File: config.mk
export PLATFORM = asap7
export DESIGN_NAME = pipeline_hazard_ctrl_flat
export DESIGN_NICKNAME = d
export VERILOG_FILES = /design/src/rtl/pipeline_hazard_ctrl_pkg.sv /design/src/rtl/pipeline_hazard_ctrl_if.sv /design/src/rtl/pipeline_hazard_ctrl_load_use_detect.sv /design/src/rtl/pipeline_hazard_ctrl.sv /design/src/flat_wrapper.sv
export SDC_FILE = /design/constraint.sdc
export NUM_CORES = 1
export LEC_CHECK = 0
export BUFFER_PORTS_ARGS = -buffer_cell BUFx3_ASAP7_75t_R
export CORE_ASPECT_RATIO = 1.25
export CORE_MARGIN = 3
export CORE_UTILIZATION = 43
export CORNER = TC
export CTS_CLUSTER_DIAMETER = 8
export DETAILED_ROUTE_END_ITERATION = 12
export PLACE_DENSITY_LB_ADDON = 0.1
export SLEW_MARGIN = 20
export SYNTH_ARGS = -nofsm -noshare
export SYNTH_HDL_FRONTEND = slang
export SYNTH_SLANG_ARGS = --single-unit
File: constraint.sdc
# times in ps, capacitances in fF
create_clock -name clk -period 490 [get_ports clk]
set_clock_uncertainty 15 [all_clocks]
set_input_delay 73.5 -clock clk [delete_from_list [all_inputs] [get_ports clk]]
set_output_delay 73.5 -clock clk [all_outputs]
set_load 5 [all_outputs]
File: src/rtl/pipeline_hazard_ctrl_pkg.sv
// Shared definitions for the pipeline stall/flush controller: writeback selects,
// FSM states and the packed control word driven onto the pipeline registers.
package pipe_ctrl_pkg;

  localparam logic [1:0]  WB_MEM    = 2'b00;
  localparam logic [1:0]  WB_ALU    = 2'b01;
  localparam logic [1:0]  WB_PC4    = 2'b10;
  localparam logic [31:0] NOP_INSTR = 32'h0000_0013;

  typedef enum logic {
    RUN      = 1'b0,
    MEM_WAIT = 1'b1
  } state_t;

  typedef struct packed {
    logic pc_we;
    logic ifid_we;
    logic idex_we;
    logic exmem_we;
    logic ifid_flush;
    logic idex_flush;
    logic pc_sel;
  } ctrl_t;

  // Control words for each pipeline action, field order as in ctrl_t.
  localparam ctrl_t CTRL_NORMAL = 7'b1111_000;
  localparam ctrl_t CTRL_FREEZE = 7'b0000_000;
  localparam ctrl_t CTRL_REDIR  = 7'b1111_111;
  localparam ctrl_t CTRL_BUBBLE = 7'b0011_010;
  localparam ctrl_t CTRL_RESET  = 7'b0000_110;

  function automatic logic reg_match(logic [4:0] rd, logic [4:0] rs, logic uses);
    return uses && (rd == rs);
  endfunction

endpackage

File: src/rtl/pipeline_hazard_ctrl_if.sv
// Bundle between the pipeline datapath and the hazard controller.
interface pipeline_hazard_ctrl_if #(
  parameter int XLEN  = 32,
  parameter int CNT_W = 32
);
  logic [4:0]      ifid_rs1;
  logic [4:0]      ifid_rs2;
  logic            ifid_uses_rs1;
  logic            ifid_uses_rs2;
  logic [4:0]      idex_rd;
  logic            idex_RegWEn;
  logic [1:0]      idex_WBsel;
  logic            ex_redirect;
  logic [XLEN-1:0] ex_target;
  logic            mem_req;
  logic            mem_ready;

  logic            pc_we;
  logic            ifid_we;
  logic            idex_we;
  logic            exmem_we;
  logic            ifid_flush;
  logic            idex_flush;
  logic            pc_sel_redirect;
  logic [XLEN-1:0] pc_redirect;
  logic [CNT_W-1:0] stall_cnt;
  logic [CNT_W-1:0] flush_cnt;

  modport master (
    output ifid_rs1, ifid_rs2, ifid_uses_rs1, ifid_uses_rs2, idex_rd, idex_RegWEn,
           idex_WBsel, ex_redirect, ex_target, mem_req, mem_ready,
    input  pc_we, ifid_we, idex_we, exmem_we, ifid_flush, idex_flush,
           pc_sel_redirect, pc_redirect, stall_cnt, flush_cnt
  );

  modport slave (
    input  ifid_rs1, ifid_rs2, ifid_uses_rs1, ifid_uses_rs2, idex_rd, idex_RegWEn,
           idex_WBsel, ex_redirect, ex_target, mem_req, mem_ready,
    output pc_we, ifid_we, idex_we, exmem_we, ifid_flush, idex_flush,
           pc_sel_redirect, pc_redirect, stall_cnt, flush_cnt
  );
endinterface

File: src/rtl/pipeline_hazard_ctrl_load_use_detect.sv
// Combinational load-use compare between the load in ID/EX and the consumer in IF/ID.
module load_use_detect
  import pipe_ctrl_pkg::*;
(
  input  logic [4:0] rs1,
  input  logic [4:0] rs2,
  input  logic       uses_rs1,
  input  logic       uses_rs2,
  input  logic [4:0] rd,
  input  logic       reg_wen,
  input  logic [1:0] wb_sel,
  output logic       lu
);
  logic is_load;

  // x0 is never written, so a load targeting it cannot create a dependency.
  assign is_load = reg_wen && (wb_sel == WB_MEM) && (rd != 5'd0);
  assign lu      = is_load && (reg_match(rd, rs1, uses_rs1) || reg_match(rd, rs2, uses_rs2));

endmodule

File: src/rtl/pipeline_hazard_ctrl.sv
// Stall/flush controller for the 5-stage pipeline: load-use bubbles, EX redirects,
// front-end freeze during data-memory waits, and saturating stall/flush counters.
module pipeline_hazard_ctrl
  import pipe_ctrl_pkg::*;
#(
  parameter int XLEN  = 32,
  parameter int CNT_W = 32
) (
  input  logic                   clk,
  input  logic                   reset,
  pipeline_hazard_ctrl_if.slave  bus
);

  state_t           state, state_d;
  logic             pend, pend_d;
  logic [XLEN-1:0]  redir_q, redir_d;
  logic [XLEN-1:0]  redirect;
  logic [CNT_W-1:0] stall_q, flush_q;
  logic             lu;
  ctrl_t            ctrl, rule_ctrl;

  function automatic logic [CNT_W-1:0] sat_inc(logic [CNT_W-1:0] v);
    return (&v) ? v : v + CNT_W'(1);
  endfunction

  load_use_detect u_lu (
    .rs1      (bus.ifid_rs1),
    .rs2      (bus.ifid_rs2),
    .uses_rs1 (bus.ifid_uses_rs1),
    .uses_rs2 (bus.ifid_uses_rs2),
    .rd       (bus.idex_rd),
    .reg_wen  (bus.idex_RegWEn),
    .wb_sel   (bus.idex_WBsel),
    .lu       (lu)
  );

  // Redirect outranks load-use: the dependent instruction is being flushed anyway.
  always_comb begin
    if (bus.ex_redirect)
      rule_ctrl = CTRL_REDIR;
    else if (lu)
      rule_ctrl = CTRL_BUBBLE;
    else
      rule_ctrl = CTRL_NORMAL;
  end

  always_comb begin
    ctrl     = CTRL_NORMAL;
    redirect = bus.ex_target;
    state_d  = state;
    pend_d   = pend;
    redir_d  = redir_q;
    if (!reset) begin
      ctrl     = CTRL_RESET;
      redirect = '0;
      state_d  = RUN;
      pend_d   = 1'b0;
      redir_d  = '0;
    end else begin
      case (state)
        RUN: begin
          if (bus.mem_req && !bus.mem_ready) begin
            ctrl    = CTRL_FREEZE;
            state_d = MEM_WAIT;
            if (bus.ex_redirect) begin
              pend_d  = 1'b1;
              redir_d = bus.ex_target;
            end
          end else begin
            ctrl = rule_ctrl;
          end
        end
        MEM_WAIT: begin
          // EX operands may be re-forwarded while frozen; only the latched target is trusted.
          redirect = redir_q;
          if (!bus.mem_ready) begin
            ctrl = CTRL_FREEZE;
          end else begin
            state_d = RUN;
            if (pend) begin
              ctrl   = CTRL_REDIR;
              pend_d = 1'b0;
            end else begin
              ctrl = rule_ctrl;
              if (bus.ex_redirect)
                redirect = bus.ex_target;
            end
          end
        end
        default: begin
          ctrl    = CTRL_FREEZE;
          state_d = RUN;
        end
      endcase
    end
  end

  always_ff @(posedge clk) begin
    if (!reset) begin
      state   <= RUN;
      pend    <= 1'b0;
      redir_q <= '0;
      stall_q <= '0;
      flush_q <= '0;
    end else begin
      state   <= state_d;
      pend    <= pend_d;
      redir_q <= redir_d;
      if (!ctrl.pc_we)
        stall_q <= sat_inc(stall_q);
      if (ctrl.pc_sel)
        flush_q <= sat_inc(flush_q);
    end
  end

  assign bus.pc_we           = ctrl.pc_we;
  assign bus.ifid_we         = ctrl.ifid_we;
  assign bus.idex_we         = ctrl.idex_we;
  assign bus.exmem_we        = ctrl.exmem_we;
  assign bus.ifid_flush      = ctrl.ifid_flush;
  assign bus.idex_flush      = ctrl.idex_flush;
  assign bus.pc_sel_redirect = ctrl.pc_sel;
  assign bus.pc_redirect     = redirect;
  assign bus.stall_cnt       = stall_q;
  assign bus.flush_cnt       = flush_q;

endmodule
File: src/flat_wrapper.sv
// flat-port wrapper written by rule: the top's interface ports become plain ports
module pipeline_hazard_ctrl_flat import pipe_ctrl_pkg::*;
#(
  parameter int XLEN  = 32,
  parameter int CNT_W = 32
)
  (clk, reset, bus_ifid_rs1, bus_ifid_rs2, bus_ifid_uses_rs1, bus_ifid_uses_rs2, bus_idex_rd, bus_idex_RegWEn, bus_idex_WBsel, bus_ex_redirect, bus_ex_target, bus_mem_req, bus_mem_ready, bus_pc_we, bus_ifid_we, bus_idex_we, bus_exmem_we, bus_ifid_flush, bus_idex_flush, bus_pc_sel_redirect, bus_pc_redirect, bus_stall_cnt, bus_flush_cnt);
  pipeline_hazard_ctrl_if #(.XLEN(XLEN), .CNT_W(CNT_W)) bus_i ();
  input  logic clk;
  input  logic reset;
  input wire logic [$bits(bus_i.ifid_rs1)-1:0] bus_ifid_rs1;
  input wire logic [$bits(bus_i.ifid_rs2)-1:0] bus_ifid_rs2;
  input wire logic [$bits(bus_i.ifid_uses_rs1)-1:0] bus_ifid_uses_rs1;
  input wire logic [$bits(bus_i.ifid_uses_rs2)-1:0] bus_ifid_uses_rs2;
  input wire logic [$bits(bus_i.idex_rd)-1:0] bus_idex_rd;
  input wire logic [$bits(bus_i.idex_RegWEn)-1:0] bus_idex_RegWEn;
  input wire logic [$bits(bus_i.idex_WBsel)-1:0] bus_idex_WBsel;
  input wire logic [$bits(bus_i.ex_redirect)-1:0] bus_ex_redirect;
  input wire logic [$bits(bus_i.ex_target)-1:0] bus_ex_target;
  input wire logic [$bits(bus_i.mem_req)-1:0] bus_mem_req;
  input wire logic [$bits(bus_i.mem_ready)-1:0] bus_mem_ready;
  output wire logic [$bits(bus_i.pc_we)-1:0] bus_pc_we;
  output wire logic [$bits(bus_i.ifid_we)-1:0] bus_ifid_we;
  output wire logic [$bits(bus_i.idex_we)-1:0] bus_idex_we;
  output wire logic [$bits(bus_i.exmem_we)-1:0] bus_exmem_we;
  output wire logic [$bits(bus_i.ifid_flush)-1:0] bus_ifid_flush;
  output wire logic [$bits(bus_i.idex_flush)-1:0] bus_idex_flush;
  output wire logic [$bits(bus_i.pc_sel_redirect)-1:0] bus_pc_sel_redirect;
  output wire logic [$bits(bus_i.pc_redirect)-1:0] bus_pc_redirect;
  output wire logic [$bits(bus_i.stall_cnt)-1:0] bus_stall_cnt;
  output wire logic [$bits(bus_i.flush_cnt)-1:0] bus_flush_cnt;
  assign bus_i.ifid_rs1 = bus_ifid_rs1;
  assign bus_i.ifid_rs2 = bus_ifid_rs2;
  assign bus_i.ifid_uses_rs1 = bus_ifid_uses_rs1;
  assign bus_i.ifid_uses_rs2 = bus_ifid_uses_rs2;
  assign bus_i.idex_rd = bus_idex_rd;
  assign bus_i.idex_RegWEn = bus_idex_RegWEn;
  assign bus_i.idex_WBsel = bus_idex_WBsel;
  assign bus_i.ex_redirect = bus_ex_redirect;
  assign bus_i.ex_target = bus_ex_target;
  assign bus_i.mem_req = bus_mem_req;
  assign bus_i.mem_ready = bus_mem_ready;
  assign bus_pc_we = bus_i.pc_we;
  assign bus_ifid_we = bus_i.ifid_we;
  assign bus_idex_we = bus_i.idex_we;
  assign bus_exmem_we = bus_i.exmem_we;
  assign bus_ifid_flush = bus_i.ifid_flush;
  assign bus_idex_flush = bus_i.idex_flush;
  assign bus_pc_sel_redirect = bus_i.pc_sel_redirect;
  assign bus_pc_redirect = bus_i.pc_redirect;
  assign bus_stall_cnt = bus_i.stall_cnt;
  assign bus_flush_cnt = bus_i.flush_cnt;
  pipeline_hazard_ctrl #(.XLEN(XLEN), .CNT_W(CNT_W)) u_core (.clk(clk), .reset(reset), .bus(bus_i));
endmodule
==> out/metrics.cfg, run 1 <==
[cells_and_area]
final_util_pct = 53.5
area_growth_pct = 19.7
final_cell_mix = BUFx3 (168), DFFHQNx1 (98), INVx1 (82)
drive_above_1_share_pct = 40.6
final_cell_area_sq_um = 101
num_antenna_cells = 0
nets = 885
final_common_cell = BUFx3
fillers = 1030

[timing]
fin_crit_ps = 437
setup_tns_ps = 0
min_period_over_period_pct = 89.1
slew_viol_final = 0
setup_viol = 0
final_hold_viol_count = 0
max_freq_ghz = 2.29
max_slew.worst_pin.slew_ps = 198
max_slew_margin_pct = 38.2
rsz0062_at_grt = no

[clock_tree]
h-tree-depth = 3
postCtsHoldBufs = 0
clock_latency_ps = 67
cts_buffers = 9
clock-sinks = 98
clk_path_buf_depth = 2
cts_post_setup_buffers_inserted = 0
clk_pin_slew_ps = 29
cts_tree = done
cts-root-buf = BUFx4
cts_resized = 0

[synthesis]
ys.flop_type = DFFHQNx1
yosysSeqAreaShare_pct = 34.0
yosys_warnings = 1
synth_cell_types = 28
synth_area_leaders = DFFHQNx1 (34%), AND2x2 (6.3%), AO21x1 (5.8%)
syn_avg_cell_area_sq_um = 0.120
ys_ff_latch = 98
netlist_instances = 698
synthDominantCellAreaShare_pct = 34.0
ys_async_sr_fraction_pct = 0
yosysTopAreaCell = DFFHQNx1
netlist_area_sq_um = 83.9
syn_nets = 755

[global_routing]
grt_use_total_pct = 6.36
grt-ovfl-total = 0
grt_pass1_wl_microns = 3260
grt_pass1_vias = 6133
grt_max_degree = 73

[floorplan]
core_sq_um = 188
fp.dieArea_sq_um = 400
initial_utilization_pct = 44.7
die_x_microns = 18.5
ios = 160
die_h_microns = 21.6
rows = 56

[placed_design]
dpl_cell_area_sq_um = 98.3
gp_congestion = 0.521
hpwl_microns = 1670
numPortBuffers = 159

[critical_path]
r2r_slack_ps = 64
endpoint_kind = output pin
r2r-start = u_core.bus.stall_cnt[8]$_SDFFE_PN0P_
start_kind = flip-flop
cp_slowest_stage_delay_ps = 87
path_buf_inv = 2
crit_end = bus_ifid_flush
cp_max_fo = 24
r2r_cells = 7
worstPathCellList = INVx1, OA21x2, OR3x1, NAND2x1, BUFx3
slowest_stage = OR3x1
cp-startpoint = u_core.state$_SDFF_PN0_
path_depth = 5
cpLargestDelayFamily = simple AND/OR/NAND/NOR gates
arrival_ps = 348
critPathKind = reg2out
r2r_end = u_core.bus.stall_cnt[14]$_SDFFE_PN0P_
cp_data_required_time_ps = 402

[outcome]
status = finished clean

[route]
finalWirelength_microns = 2150
vias = 6497
routedWlPerCell_microns = 2.28
postRouteAntennaNets = 0
initialDrtViolationCount = 178
first_pass_iters = 4
routed_via_density = 6.88
drc = 0

[hold_path]
hold_path.class = in2reg

[flow_run]
maxCapViolCount = 0

[power_and_ir_drop]
peakVddDrop_mv = 1.59
powerDensity_nw_per_um2 = 4920
leakage_nw = 97.5
p_total_mw = 0.494

==> report_power, final <==
part	switching (mW)	internal, mW	total [mW]	leakage [nW]
sequential	0.00463	0.242	0.246	21.6
combinational	0.0422	0.0396	0.0818	72.9
clock	0.0804	0.0859	0.166	3.04
total	0.127	0.367	0.494	97.5
==> registers in the layout, indices dropped and copies added, names as in the netlist <==
register / cells
u_core.pend: 1
u_core.bus.stall_cnt: 32
u_core.state: 1
u_core.redir_q: 32
u_core.bus.flush_cnt: 32
==> logic make-up (layout without fill, tap and decap cells) <==
kind of cell	Yosys count	count (layout)	synth area share, %
AND/OR/NAND/NOR	317	317	35.6
buffers and inverters	132	266	8.82
AO/OA/AOI/OAI	131	131	17.8
flip-flops	98	98	34.0
XOR/XNOR	20	20	3.82
==> worst reg2reg max path, delay by kind of cell, from the launching register on <==
kind / cells / stage delay (ps)
flip-flops: 1 / 83
AO/OA/AOI/OAI: 2 / 55
AND/OR/NAND/NOR: 4 / 213
buffers and inverters: 1 / 46
==> how the worst min path moves through the flow <==
stage | start | end | slack, ps | depth (start not counted)
2_1_floorplan | u_core.bus.stall_cnt[25]$_SDFFE_PN0P_ | u_core.bus.stall_cnt[25]$_SDFFE_PN0P_ | 39 | 1
3_3_place_gp | u_core.bus.stall_cnt[25]$_SDFFE_PN0P_ | u_core.bus.stall_cnt[25]$_SDFFE_PN0P_ | 41 | 1
3_5_place_dp | u_core.bus.stall_cnt[25]$_SDFFE_PN0P_ | u_core.bus.stall_cnt[25]$_SDFFE_PN0P_ | 41 | 1
4_1_cts | bus_ex_target[21] | u_core.redir_q[21]$_SDFFE_PN0P_ | 17 | 2
5_1_grt | bus_ex_target[21] | u_core.redir_q[21]$_SDFFE_PN0P_ | 13 | 2
6_report | bus_ex_target[21] | u_core.redir_q[21]$_SDFFE_PN0P_ | 20 | 2
==> routing by layer <==
| metal | global-route usage (%) | routed length (microns) |
|---|---|---|
| M6 | 0 | 0 |
| M3 | 11.7 | 947 |
| M7 | 0 | 0 |
| M4 | 3.83 | 275 |
| M2 | 12.2 | 748 |
| M5 | 3.66 | 180 |
==> Yosys cell counts, drive strengths merged, types with 6 or more instances <==
library cell	count
DFFHQN	98
OR3	38
AND4	6
OA211	39
NOR2	46
NAND2	49
INV	82
OR2	19
AOI21	6
AO21	56
AND2	60
OR5	13
OAI21	10
AND3	27
OR4	33
NOR3	7
AND5	17
BUF	50
XNOR2	20
==> cell type report <==
| cell class | count | area [sq um] | area share [%] |
|---|---|---|---|
| well taps | 112 | 3.27 | 3.25 |
| multi-input cells | 468 | 48.0 | 47.7 |
| flip-flops and latches | 98 | 28.6 | 28.4 |
| repair buffers | 169 | 14.9 | 14.8 |
| clock buffers | 13 | 2.07 | 2.06 |
| clock inverters | 2 | 0.146 | 0.145 |
| inverters | 82 | 3.59 | 3.57 |
==> metrics by stage <==
| step | hold slack, ps | instances | setup slack, ps |
|---|---|---|---|
| after floorplan | 39.1 | 698 | 90.5 |
| final | 19.8 | 944 | 53.3 |
| after global routing | 13.1 | 944 | 32.7 |
| after detailed placement | 41.5 | 929 | 70.9 |
| after CTS | 16.6 | 944 | 49.6 |
| after global placement | 41.1 | 929 | 77.6 |
(Power assumes the default switching activity.)
==> run 2: changes to the inputs <==
--- a/config.mk
+++ b/config.mk
@@ -12,7 +12,7 @@
 export CORNER = TC
 export CTS_CLUSTER_DIAMETER = 8
 export DETAILED_ROUTE_END_ITERATION = 12
-export PLACE_DENSITY_LB_ADDON = 0.1
+export PLACE_DENSITY = 0.76
 export SLEW_MARGIN = 20
 export SYNTH_ARGS = -nofsm -noshare
 export SYNTH_HDL_FRONTEND = slang
==> constraint.sdc (replaced) <==
# times in ps, capacitances in fF
create_clock -name clk -period 420 [get_ports clk]
set_clock_uncertainty 15 [all_clocks]
set_input_delay 63 -clock clk [delete_from_list [all_inputs] [get_ports clk]]
set_output_delay 63 -clock clk [all_outputs]
set_load 5 [all_outputs]
==> out/metrics.cfg, run 2 (synthesis gave the netlist of run 1 again) <==
[critical_path]
arrival_ps = 327
critPathKind = reg2out
start_kind = flip-flop
r2r_end = u_core.bus.stall_cnt[27]$_SDFFE_PN0P_
cp-startpoint = u_core.pend$_SDFFE_PN0P_
r2r_cells = 6
endpoint_kind = output pin
r2r-start = u_core.bus.stall_cnt[15]$_SDFFE_PN0P_
r2r_slack_ps = 29
cp_max_fo = 64
cp_data_required_time_ps = 342

[global_routing]
grt_pass1_wl_microns = 3140
grt_use_m3_pct = 10.6
grt_max_degree = 70
grt_pass1_vias = 5907
grt_use_m2_pct = 12.3
use_m4_pct = 3.21
top_usage_layer = M2
grt_use_total_pct = 6.11
grt-ovfl-total = 0

[placed_design]
hpwl_microns = 1580
place_ws_ps = 39.6
dp_cells = 934
numPortBuffers = 159
gp_congestion = 0.541

[clock_tree]
clk_pin_slew_ps = 32
cts_tree = done
clk_path_buf_depth = 2
clock_latency_ps = 67
h-tree-depth = 3
clock-sinks = 98
cts-root-buf = BUFx4
cts_buffers = 9

[route]
routed_via_density = 6.77
m2Wirelength_microns = 740
finalWirelength_microns = 2060
dr_wl_m3_microns = 884
wl_m4_microns = 226
initialDrtViolationCount = 193
first_pass_iters = 3
drc = 0
postRouteAntennaNets = 0
routedWlPerCell_microns = 2.15
vias = 6483

[timing]
hold_ws_ps = 6.63
max_slew.worst_pin.slew_ps = 209
fin_crit_ps = 405
final_hold_viol_count = 0
setup_tns_ps = 0
setup_ws_ps = 15.2
min_period_over_period_pct = 96.4
setup_viol = 0
max_slew_margin_pct = 34.6
slew_viol_final = 0
max_freq_ghz = 2.47

[floorplan]
die_x_microns = 18.5
rows = 56
core_sq_um = 188
fp.dieArea_sq_um = 400
die_h_microns = 21.6
ios = 160
initial_utilization_pct = 44.7

[power_and_ir_drop]
peakVddDrop_mv = 1.80
powerDensity_nw_per_um2 = 5450
p_total_mw = 0.553
leakage_nw = 98.8

[cells_and_area]
multi_input_area_sq_um = 48.0
final_cell_mix = BUFx3 (173), DFFHQNx1 (98), INVx1 (82)
fin_cells = 958
area_growth_pct = 20.9
regArea_sq_um = 28.6
fillers = 1065
nets = 898
num_antenna_cells = 0
final_common_cell = BUFx3
drive_above_1_share_pct = 41.6

[hold_path]
hold_end = u_core.redir_q[15]$_SDFFE_PN0P_
hold_path.class = in2reg
hold_start = bus_ex_target[15]
hold_depth = 2

[outcome]
status = finished clean

[flow_run]
maxCapViolCount = 0

-- run 2: worst max path at each step --
stage / end / slack (ps) / cells after the start
after detailed placement: u_core.bus.stall_cnt[27]$_SDFFE_PN0P_ / 40 / 6
after global routing: bus_pc_redirect[7] / -5 / 7
after floorplan: bus_pc_we / 42 / 7
after global placement: u_core.bus.stall_cnt[27]$_SDFFE_PN0P_ / 43 / 6
after CTS: bus_pc_redirect[8] / 5 / 7
final: bus_pc_redirect[7] / 15 / 7
-- run 2: through the flow --
stage | utilization [%] | area [sq um]
finish | 54.0 | 101
global route | 54.0 | 101
CTS | 53.7 | 101
detailed placement | 52.6 | 98.7
global placement | 52.6 | 98.7
floorplan | - | 83.9
-- run 2: power by group --
part	leakage, nW	switching (mW)	internal [mW]
Sequential	21.6	0.00499	0.282
Clock	2.34	0.102	0.0665
Combinational	74.9	0.0499	0.0475
Total	98.8	0.157	0.396
-- run 2: final cells by class --
| class | instances | share of cell area [%] |
|---|---|---|
| Multi-Input combinational cell | 468 | 47.2 |
| Sequential cell | 98 | 28.2 |
| Timing Repair Buffer | 182 | 15.8 |
| Inverter | 82 | 3.53 |
| Tap cell | 112 | 3.22 |
| Clock buffer | 11 | 1.31 |
| Clock inverter | 5 | 0.718 |
-- run 2: per-layer routing --
metal  vias to the layer above  part of all wire (%)
M5                           0                    10
M1                        2679                     -
M3                         327                    43
M6                           0                     0
M4                         100                    11
M7                           -                     0
M2                        3377                    36
-- run 2: timing repair --
item	4_1_cts	5_1_grt
hold buffers	0	7
setup buffers	0	1
resized for setup	0	3
hold endpoints to repair	0	7
setup endpoints to repair	0	28
-- run 2: worst max-delay path: stages, from the launching register on --
cell and delay (ps):
DFFHQNx1 65, AND3x1 30, OR2x2 23, BUFx12f 28, NOR2x1 21, AO21x1 25
AND2x2 20, BUFx3 24
==> run 3: changes to the inputs <==
--- a/config.mk
+++ b/config.mk
@@ -8,11 +8,11 @@
 export BUFFER_PORTS_ARGS = -buffer_cell BUFx3_ASAP7_75t_R
 export CORE_ASPECT_RATIO = 1.25
 export CORE_MARGIN = 3
-export CORE_UTILIZATION = 43
+export CORE_UTILIZATION = 55
 export CORNER = TC
 export CTS_CLUSTER_DIAMETER = 8
 export DETAILED_ROUTE_END_ITERATION = 12
-export PLACE_DENSITY = 0.76
+export PLACE_DENSITY = 0.91
 export SLEW_MARGIN = 20
 export SYNTH_ARGS = -nofsm -noshare
 export SYNTH_HDL_FRONTEND = slang
==> out/metrics.cfg, run 3 (synthesis gave the netlist of run 1 again) <==
[power_and_ir_drop]
leakage_nw = 98.4
power.internal_mw = 0.383
p_seq_share_pct = 53.5
powerDensity_nw_per_um2 = 5340
comb_power_share_pct = 18.0
peakVddDrop_mv = 3.26
switching_share_pct = 28.7
pwr-share-clk_pct = 28.5
p_sw_mw = 0.154

[route]
postRouteAntennaNets = 0
first_pass_iters = 4
initialDrtViolationCount = 152
routedWlPerCell_microns = 2.14
drc = 0
finalWirelength_microns = 2010
vias = 6538
routed_via_density = 6.96

[critical_path]
cp_data_required_time_ps = 342
cp_slowest_stage_delay_ps = 67
slowest_stage = DFFHQNx1
path_depth = 7
critPathKind = reg2out
endpoint_kind = output pin
cpLargestDelayFamily = simple AND/OR/NAND/NOR gates
cp_max_fo = 38
start_kind = flip-flop
path_buf_inv = 2
r2r_cells = 6
worstPathCellList = AND3x1, OR2x4, BUFx12f, NOR2x1, AO21x1, AND2x2, BUFx3
arrival_ps = 327

[placed_design]
hpwl_microns = 1570
numPortBuffers = 159
place_ws_ps = 36.2
gp_congestion = 0.539

[floorplan]
die_h_microns = 19.8
core_sq_um = 149
initial_utilization_pct = 56.4
die_x_microns = 17.0
ios = 160
fp.dieArea_sq_um = 338
rows = 50

[hold_path]
hold_depth = 2
hold_path.class = in2reg

[global_routing]
grt-ovfl-total = 0
grt_pass1_vias = 6029
grt_max_degree = 87
grt_use_total_pct = 7.00
grt_pass1_wl_microns = 3070

[timing]
final_hold_viol_count = 0
max_slew.worst_pin.slew_ps = 192
slew_viol_final = 0
rsz0062_at_grt = no
setup_tns_ps = 0
min_period_over_period_pct = 96.5
fin_crit_ps = 405
max_slew_margin_pct = 40.1
max_freq_ghz = 2.47
setup_viol = 0
setup_ws_ps = 14.6

[clock_tree]
clk_path_buf_depth = 2
clock-sinks = 98
postCtsHoldBufs = 0
clk_pin_slew_ps = 29
cts-root-buf = BUFx4
cts_buffers = 9
cts_tree = done
h-tree-depth = 3
clock_latency_ps = 67

[cells_and_area]
final_cell_mix = BUFx3 (171), DFFHQNx1 (98), INVx1 (82)
area_growth_pct = 19.7
num_antenna_cells = 0
nets = 892
drive_above_1_share_pct = 41.2
fillers = 724
final_common_cell = BUFx3

[outcome]
status = finished clean

[flow_run]
maxCapViolCount = 0

run 3: changes by cell type in the layout (fill, tap and decap cells not counted), sizes merged:
cell     before  now
INV          86   87
CKINVDC       1    0
BUF         193  187
run 3: final timing paths:
| path | startpoint | endpoint | slack (ps) |
|---|---|---|---|
| setup / recovery | u_core.pend$_SDFFE_PN0P_ | bus_pc_redirect[5] | 15 |
| hold / removal | bus_ex_target[1] | u_core.redir_q[1]$_SDFFE_PN0P_ | 9 |
| setup reg to reg | u_core.bus.stall_cnt[15]$_SDFFE_PN0P_ | u_core.bus.stall_cnt[27]$_SDFFE_PN0P_ | 35 |
| hold reg to reg | u_core.bus.flush_cnt[31]$_SDFFE_PN0P_ | u_core.bus.flush_cnt[31]$_SDFFE_PN0P_ | 41 |
run 3: cell type report:
type	count	area (sq um)	area share, %
tap	100	2.92	2.90
clock buffer	11	1.15	1.15
inverter	82	3.59	3.57
multi-input combinational	468	48.0	47.8
timing repair buffer	176	15.8	15.7
sequential	98	28.6	28.5
clock inverter	5	0.452	0.450
run 3: timing repair:
item | 4_1_cts | 5_1_grt
hold endpoints to repair | 0 | 0
endpoints found under the setup margin | 0 | 27
setup buffers | 0 | 0
gates resized for setup | 0 | 3
run 3: metal layers:
metal	up-vias	share of wire [%]	routed length [microns]	global-route usage, %
M1	2667	-	-	-
M2	3379	33	670	13.5
M3	404	44	885	12.7
M4	88	15	312	4.79
M5	0	7.3	146	3.55
M6	0	0	0	0
M7	-	0	0	0
run 3: power groups by stage:
| stage | Clock (mW) | Combinational, mW | Sequential (mW) |
|---|---|---|---|
| 2_1_floorplan | 0 | 0.0668 | 0.299 |
| 3_3_place_gp | 0 | 0.0959 | 0.299 |
| 3_5_place_dp | 0 | 0.0966 | 0.299 |
| 4_1_cts | 0.154 | 0.0970 | 0.287 |
| 5_1_grt | 0.163 | 0.101 | 0.287 |
| 6_report | 0.153 | 0.0964 | 0.287 |
run 3: through the flow:
stage	utilization, %	area (sq um)	hold WS (ps)	total power, mW	instances
finish	67.5	100	9.10	0.537	940
floorplan	-	83.9	39.1	0.365	698
global placement	66.4	98.7	41.4	0.395	924
CTS	67.5	100	6.85	0.538	940
detailed placement	66.4	98.7	41.8	0.396	924
global route	67.5	100	3.18	0.551	940
